## src/rtl/uart_pkg.sv

```systemverilog
// Shared types and constants for the UART receive path.
package uart_pkg;
  localparam int UART_DATA_BITS    = 8;
  localparam int UART_CLKS_PER_BIT = 434;

  typedef enum logic [2:0] {IDLE, START, DATA, STOP, BREAK} uart_rx_state_t;
endpackage

```

## src/rtl/uart_rx_sync.sv

```systemverilog
// Two-flop synchronizer for an asynchronous level input; resets to 1 (idle line).
module uart_rx_sync (
  input  logic clk,
  input  logic rst_n,
  input  logic d,
  output logic q
);
  logic meta;

  always_ff @(posedge clk or negedge rst_n) begin
    if (!rst_n) begin
      meta <= 1'b1;
      q    <= 1'b1;
    end else begin
      meta <= d;
      q    <= meta;
    end
  end
endmodule

```

## src/rtl/uart_rx_ctrl.sv

```systemverilog
// UART 8N1 receiver: start qualification at mid-bit, LSB-first shift,
// stop check and a single-entry valid/ready output register.
module uart_rx_ctrl
  import uart_pkg::*;
#(
  parameter int CLKS_PER_BIT = UART_CLKS_PER_BIT,
  parameter int DATA_BITS    = UART_DATA_BITS
) (
  input  logic       clk,
  input  logic       rst_n,
  input  logic       rx,
  output logic [7:0] rx_data,
  output logic       rx_valid,
  input  logic       rx_ready,
  output logic       busy,
  output logic       frame_err,
  output logic       overrun_err
);
  localparam int CW = $clog2(CLKS_PER_BIT);
  localparam int BW = $clog2(UART_DATA_BITS);
  localparam logic [CW-1:0] HALF_M1  = CW'(CLKS_PER_BIT / 2 - 1);
  localparam logic [CW-1:0] FULL_M1  = CW'(CLKS_PER_BIT - 1);
  localparam logic [BW-1:0] LAST_BIT = BW'(UART_DATA_BITS - 1);

  if (DATA_BITS != UART_DATA_BITS) begin : g_bad_data_bits
    $error("uart_rx_ctrl: DATA_BITS must be 8");
  end

  uart_rx_state_t state, state_nxt;
  logic [CW-1:0]  cnt;
  logic [BW-1:0]  bit_idx;
  logic [7:0]     shreg;
  logic           rx_s;
  logic           tick;

  uart_rx_sync u_sync (.clk(clk), .rst_n(rst_n), .d(rx), .q(rx_s));

  // tick marks the one cycle in each bit period where rx_s is sampled
  always_comb begin
    state_nxt = state;
    tick      = 1'b0;
    case (state)
      IDLE:  if (!rx_s) state_nxt = START;
      START: if (cnt == HALF_M1) begin
               tick      = 1'b1;
               state_nxt = rx_s ? IDLE : DATA;
             end
      DATA:  if (cnt == FULL_M1) begin
               tick = 1'b1;
               if (bit_idx == LAST_BIT) state_nxt = STOP;
             end
      STOP:  if (cnt == FULL_M1) begin
               tick      = 1'b1;
               state_nxt = rx_s ? IDLE : BREAK;
             end
      BREAK: if (rx_s) state_nxt = IDLE;
      default: state_nxt = IDLE;
    endcase
  end

  logic shift_en, stop_ok, stop_bad;
  assign shift_en = tick && (state == DATA);
  assign stop_ok  = tick && (state == STOP) &&  rx_s;
  assign stop_bad = tick && (state == STOP) && !rx_s;
  assign busy     = (state != IDLE);

  always_ff @(posedge clk or negedge rst_n) begin
    if (!rst_n) begin
      state       <= IDLE;
      cnt         <= '0;
      bit_idx     <= '0;
      shreg       <= '0;
      rx_data     <= '0;
      rx_valid    <= 1'b0;
      frame_err   <= 1'b0;
      overrun_err <= 1'b0;
    end else begin
      state <= state_nxt;
      // Held at zero outside timed states so it never wraps during a long break
      if (tick || state == IDLE || state == BREAK) cnt <= '0;
      else                                         cnt <= cnt + CW'(1);

      if (tick && state == START)                  bit_idx <= '0;
      else if (shift_en && bit_idx != LAST_BIT)    bit_idx <= bit_idx + BW'(1);

      if (shift_en) shreg <= {rx_s, shreg[7:1]};

      frame_err   <= stop_bad;
      overrun_err <= stop_ok && rx_valid && !rx_ready;
      // A completing byte wins over an accept in the same cycle
      if (stop_ok) begin
        rx_data  <= shreg;
        rx_valid <= 1'b1;
      end else if (rx_valid && rx_ready) begin
        rx_valid <= 1'b0;
      end
    end
  end
endmodule

```

## config.mk

```make
export PLATFORM = ihp-sg13g2
export DESIGN_NAME = uart_rx_ctrl
export DESIGN_NICKNAME = d
export VERILOG_FILES = /design/src/rtl/uart_pkg.sv /design/src/rtl/uart_rx_sync.sv /design/src/rtl/uart_rx_ctrl.sv
export SDC_FILE = /design/constraint.sdc
export NUM_CORES = 1
export LEC_CHECK = 0
export BUFFER_PORTS_ARGS = -buffer_cell sg13g2_buf_4
export CELL_PAD_IN_SITES_DETAIL_PLACEMENT = 1
export CELL_PAD_IN_SITES_GLOBAL_PLACEMENT = 1
export CORE_MARGIN = 20
export CORE_UTILIZATION = 43
export DETAILED_ROUTE_END_ITERATION = 16
export PLACE_DENSITY_LB_ADDON = 0.3
export SYNTH_ARGS = -nofsm -noshare
export SYNTH_HDL_FRONTEND = slang
export SYNTH_HIERARCHICAL = 1
export SYNTH_SLANG_ARGS = --single-unit
```

## constraint.sdc

```tcl
create_clock -name clk -period 2.5 [get_ports clk]
set_input_delay 0.75 -clock clk [delete_from_list [all_inputs] [get_ports clk]]
set_output_delay 0.75 -clock clk [all_outputs]
set_load 0.03 [all_outputs]
```

* Yosys cells after proc, flatten, opt, wreduce, memory -nomap -nowiden
Cells that the tools add are included.
Word-level totals: register bits 36, bits of input ports 4, output and inout port bits 12, word-level logic and storage cells 62
Operators by class: add/subtract/negate cells 2, equal/unequal tests 14, mux-type cells 17, reductions and logical operators 19
Operator list (number):
- $mux 3 | 9
- $pmux 3 s5 | 1
- $ne 2x2->1 const B | 5
- $add 9x1->9 const B | 1
- $eq 9x8->1 const B | 1
- $eq 9x9->1 const B | 1
- $logic_and 1x1->1 | 9
- $mux 9 | 1
- $eq 3x2->1 const B | 2
- $eq 3x3->1 const B | 2
- $reduce_and 6->1 | 1
- $mux 1 | 4
- $reduce_bool 2->1 | 2
- $add 3x1->3 const B | 1
- $eq 3x1->1 const B | 1
- $logic_not 3->1 | 1
- $ne 3x3->1 const B | 1
- $reduce_bool 3->1 | 1
- $logic_not 1->1 | 2
- $logic_or 1x1->1 | 2
- $mux 2 | 1
- $ne 2x1->1 const B | 1
- $pmux 1 s2 | 1
- $reduce_or 2->1 | 1

* Depth between registers and ports, before layout
depth in word-level cells 7, gate-level depth with buffers 5, gate-level depth less buffers 5

* Hierarchy
The synthesis kept the hierarchy.
Modules (own cells, without submodules):
- uart_rx_ctrl | times used 1, cells each 129, area an instance 2732.5 µm², seq. area each 1665.6 µm²
- uart_rx_sync | times used 1, cells each 4, area an instance 112.5 µm², seq. area each 98.0 µm²

* Worst setup path before layout
OpenSTA, ideal clock, no wires.
kind register -> output, from reg state[0], to out busy, arrival 496 ps, data required time 1750 ps, setup slack 1254 ps, stages on the path, launching flop included 3, buffers on the path 1, path through dfrbpq_1 > buf_1 > nand2b_1
On the way: longest elaborated chain between the ends 1
Ends and longest elaborated chain:
- from (decl) | RTL line uart_rx_ctrl.sv:29 | uart_rx_state_t state, state_nxt;
- from (signal assigned) | RTL line uart_rx_ctrl.sv:78 | state <= state_nxt;
- $reduce_bool 3->1 | RTL line uart_rx_ctrl.sv:65 | assign busy = (state != IDLE);
- to (decl) | RTL line uart_rx_ctrl.sv:15 | output logic busy,
No other way between the ends.

* Final worst setup path
from reg state[2], to out busy
The elaborated chain is that of the path after synthesis.

==> flow_summary.yaml <==
power:
  ir_drop_v: 0.00299
  p_leak_uw: 0.187
  powerDensity_nw_per_um2: 393
cells_and_area:
  area_delta_synth_final_pct: 13.7
  antenna-diode-count: 0
  final_common_cell: "dfrbpq_1"
  post-route-util_pct: 52.8
  layout_common_cells: "dfrbpq_1 (36), buf_4 (24), mux2_1 (16)"
  final_nets: 167
  drive_gt1_share_pct: 17.0
logic_synthesis:
  syn_area_per_cell_um2: 21.4
  syn_nets: 137
  postSynthCellCount: 133
  yosysSeqAreaShare_pct: 62.0
  yosysWarnings: 4
  syn_area_um2: 2840
  synthTopCellsByArea: "dfrbpq_1 (62%), mux2_1 (10%), nor2_1 (3.1%)"
  synth_cell_type_count: 28
  yosys.area.top_type_share_pct: 62.0
  synth-seq-cells: 36
  yosysTopAreaCell: "dfrbpq_1"
drt:
  vias: 1018
  avgRoutedWirePerCell_um: 26.8
  drt_wl_total_um: 4420
  ant_nets: 0
  dr.pass1.iters: 4
  remaining_drc_errors: 0
  viasPerCell: 6.17
  drtIter0Drc: 27
status:
  status: "complete, no violations"
clocking:
  root_buffer: "buf_4"
  path_clk_slew_ns: 0.04
  postCtsResizedCells: 0
  cts.path.max_buffers: 2
  cts_tree: "done"
  postCtsHoldBufs: 0
  clock_latency_ns: 0.22
  cts_htree_levels: 3
  cts_buffers: 9
  cts.sinks: 36
  cts_setup_buffers: 0
sta:
  slew_violations: 0
  max_freq_mhz: 656
  worst_slew_pin_slew_ns: 0.350
  setup_violations: 0
  final.period_utilization_pct: 61.0
  min_period_ns: 1.52
  tns_ns: 0
  fanout_violations: 0
  maxSlewHeadroom_pct: 86.0
  whs_ns: 0.203
  rsz0062_at_grt: "no"
  finalHoldViolCount: 0
  finalClockSkew_ns: 0.00566
global_routing:
  grt_usage_pct: 4.61
  grt_pass1_vias: 1130
  grt_overflow: 0
  grt_pass1_wl_um: 7110
  antenna_found_initial: 0
  grt_max_degree: 9
worst_setup_path:
  cp.arrival_ns: 0.77
  critPathRequiredTime_ns: 1.75
  worstSetupStartpointType: "flip-flop"
  reg2reg_from: "cnt[1]"
  end_kind: "output port"
  critPathKind: "flip-flop to output port"
  timing.rr.end: "rx_data[3]"
  rr_worst_depth: 5
  max_stage_delay_ns: 0.19
  critPathMaxFanout: 4
  slowest_stage: "dfrbpq_1"
  r2r_slack_ns: 1.00
  crit_chain: "nor2_1 > nand2b_1 > buf_4"
min_path:
  hp-start: "u_sync/meta"
  holdPathStages: 0
  hp-class: "flip-flop to flip-flop"
  hold_path_end: "u_sync/q"
floorplanning:
  core_area_um2: 6130
  dieArea_um2: 14700
  fp-row-count: 20
  die_height_um: 121
  n_tap_cell: 0
  initial_utilization_pct: 46.4
  die_w_um: 121
  io_pins: 16
place:
  portBuffers: 15
  place.gp.congestion: 0.494
  dp_hpwl_um: 3260
run:
  cap_violations: 0
## worst max-delay path by stage
stage              from          to  slack [ns]  depth (start not counted)
6_report       state[2]        busy        0.98                          3
5_1_grt        state[2]        busy        0.88                          3
4_1_cts        state[1]        busy        0.96                          3
3_5_place_dp     cnt[1]  rx_data[5]        1.00                          5
3_3_place_gp     cnt[3]  rx_data[6]        1.10                          5
2_1_floorplan  state[0]        busy        1.25                          2
## metal layers
metal / wire, um / global-route usage, % / share of wire [%] / vias up
Metal3: 2000 / 7.78 / 45 / 10
Metal1: - / - / - / 553
Metal5: 0 / 0 / 0 / -
Metal2: 2370 / 11.1 / 54 / 455
Metal4: 48 / 0 / 1.1 / 0
## synth_stat cells
master and number:
and4_1 2, buf_4 1, or2_1 2, a221oi_1 1, buf_1 1, nor4_2 1
nor2_1 12, o21ai_1 1, inv_2 2, nor2b_1 2, inv_1 4, and3_1 1
nor3_1 6, nand4_1 4, nand2b_1 3, a21oi_1 5, a21o_1 3, nand3_1 6
or4_1 1, xor2_1 6, buf_2 1, and2_1 5, dfrbpq_1 36, nand2_1 7
mux2_1 16, nand2_2 1, xnor2_1 2, nand3b_1 1
## stage by stage
stage | setup slack, ns | std cells | power (uW) | cell area (um2)
floorplan | 1.25 | 133 | 971 | 2840
global placement | 1.10 | 152 | 1000 | 3080
detailed placement | 1.00 | 152 | 1010 | 3080
CTS | 0.956 | 165 | 1280 | 3240
global route | 0.878 | 165 | 1320 | 3240
finish | 0.976 | 165 | 1270 | 3240
## sequential cells by signal (all words and copies together) (netlist names)
name,flops
rx_valid,1
rx_data,8
state,3
u_sync/q,1
cnt,9
shreg,8
bit_idx,3
u_sync/meta,1
overrun_err,1
frame_err,1
## worst max-delay path: cells and delay by family (launching register included)
| family | cells | cell delay, ns |
|---|---|---|
| flops | 1 | 0.19 |
| simple gates | 2 | 0.25 |
| buf+inv | 1 | 0.11 |
## layout make-up
| cell class | count | area (um2) |
|---|---|---|
| Clock buffer | 9 | 131 |
| Clock inverter | 4 | 21.8 |
| Fill cell | 378 | 2900 |
| Inverter | 6 | 36.3 |
| Multi-Input combinational cell | 88 | 1010 |
| Sequential cell | 36 | 1760 |
| Timing Repair Buffer | 22 | 269 |
## logic make-up after synthesis
family	after synthesis	synth area share (%)
AOI/OAI and AO/OA	10	3.76
DFF	36	62.0
and+or+nand+nor	54	17.6
buffers and inverters	9	2.36
muxes	16	10.2
xor gates and xnor gates	8	4.08
## where the power goes
| group | switching [uW] | internal (uW) |
|---|---|---|
| logic | 52.9 | 54.6 |
| registers | 48.4 | 850 |
| clock network | 129 | 136 |
Note: power is estimated with default switching activity, not from simulation.
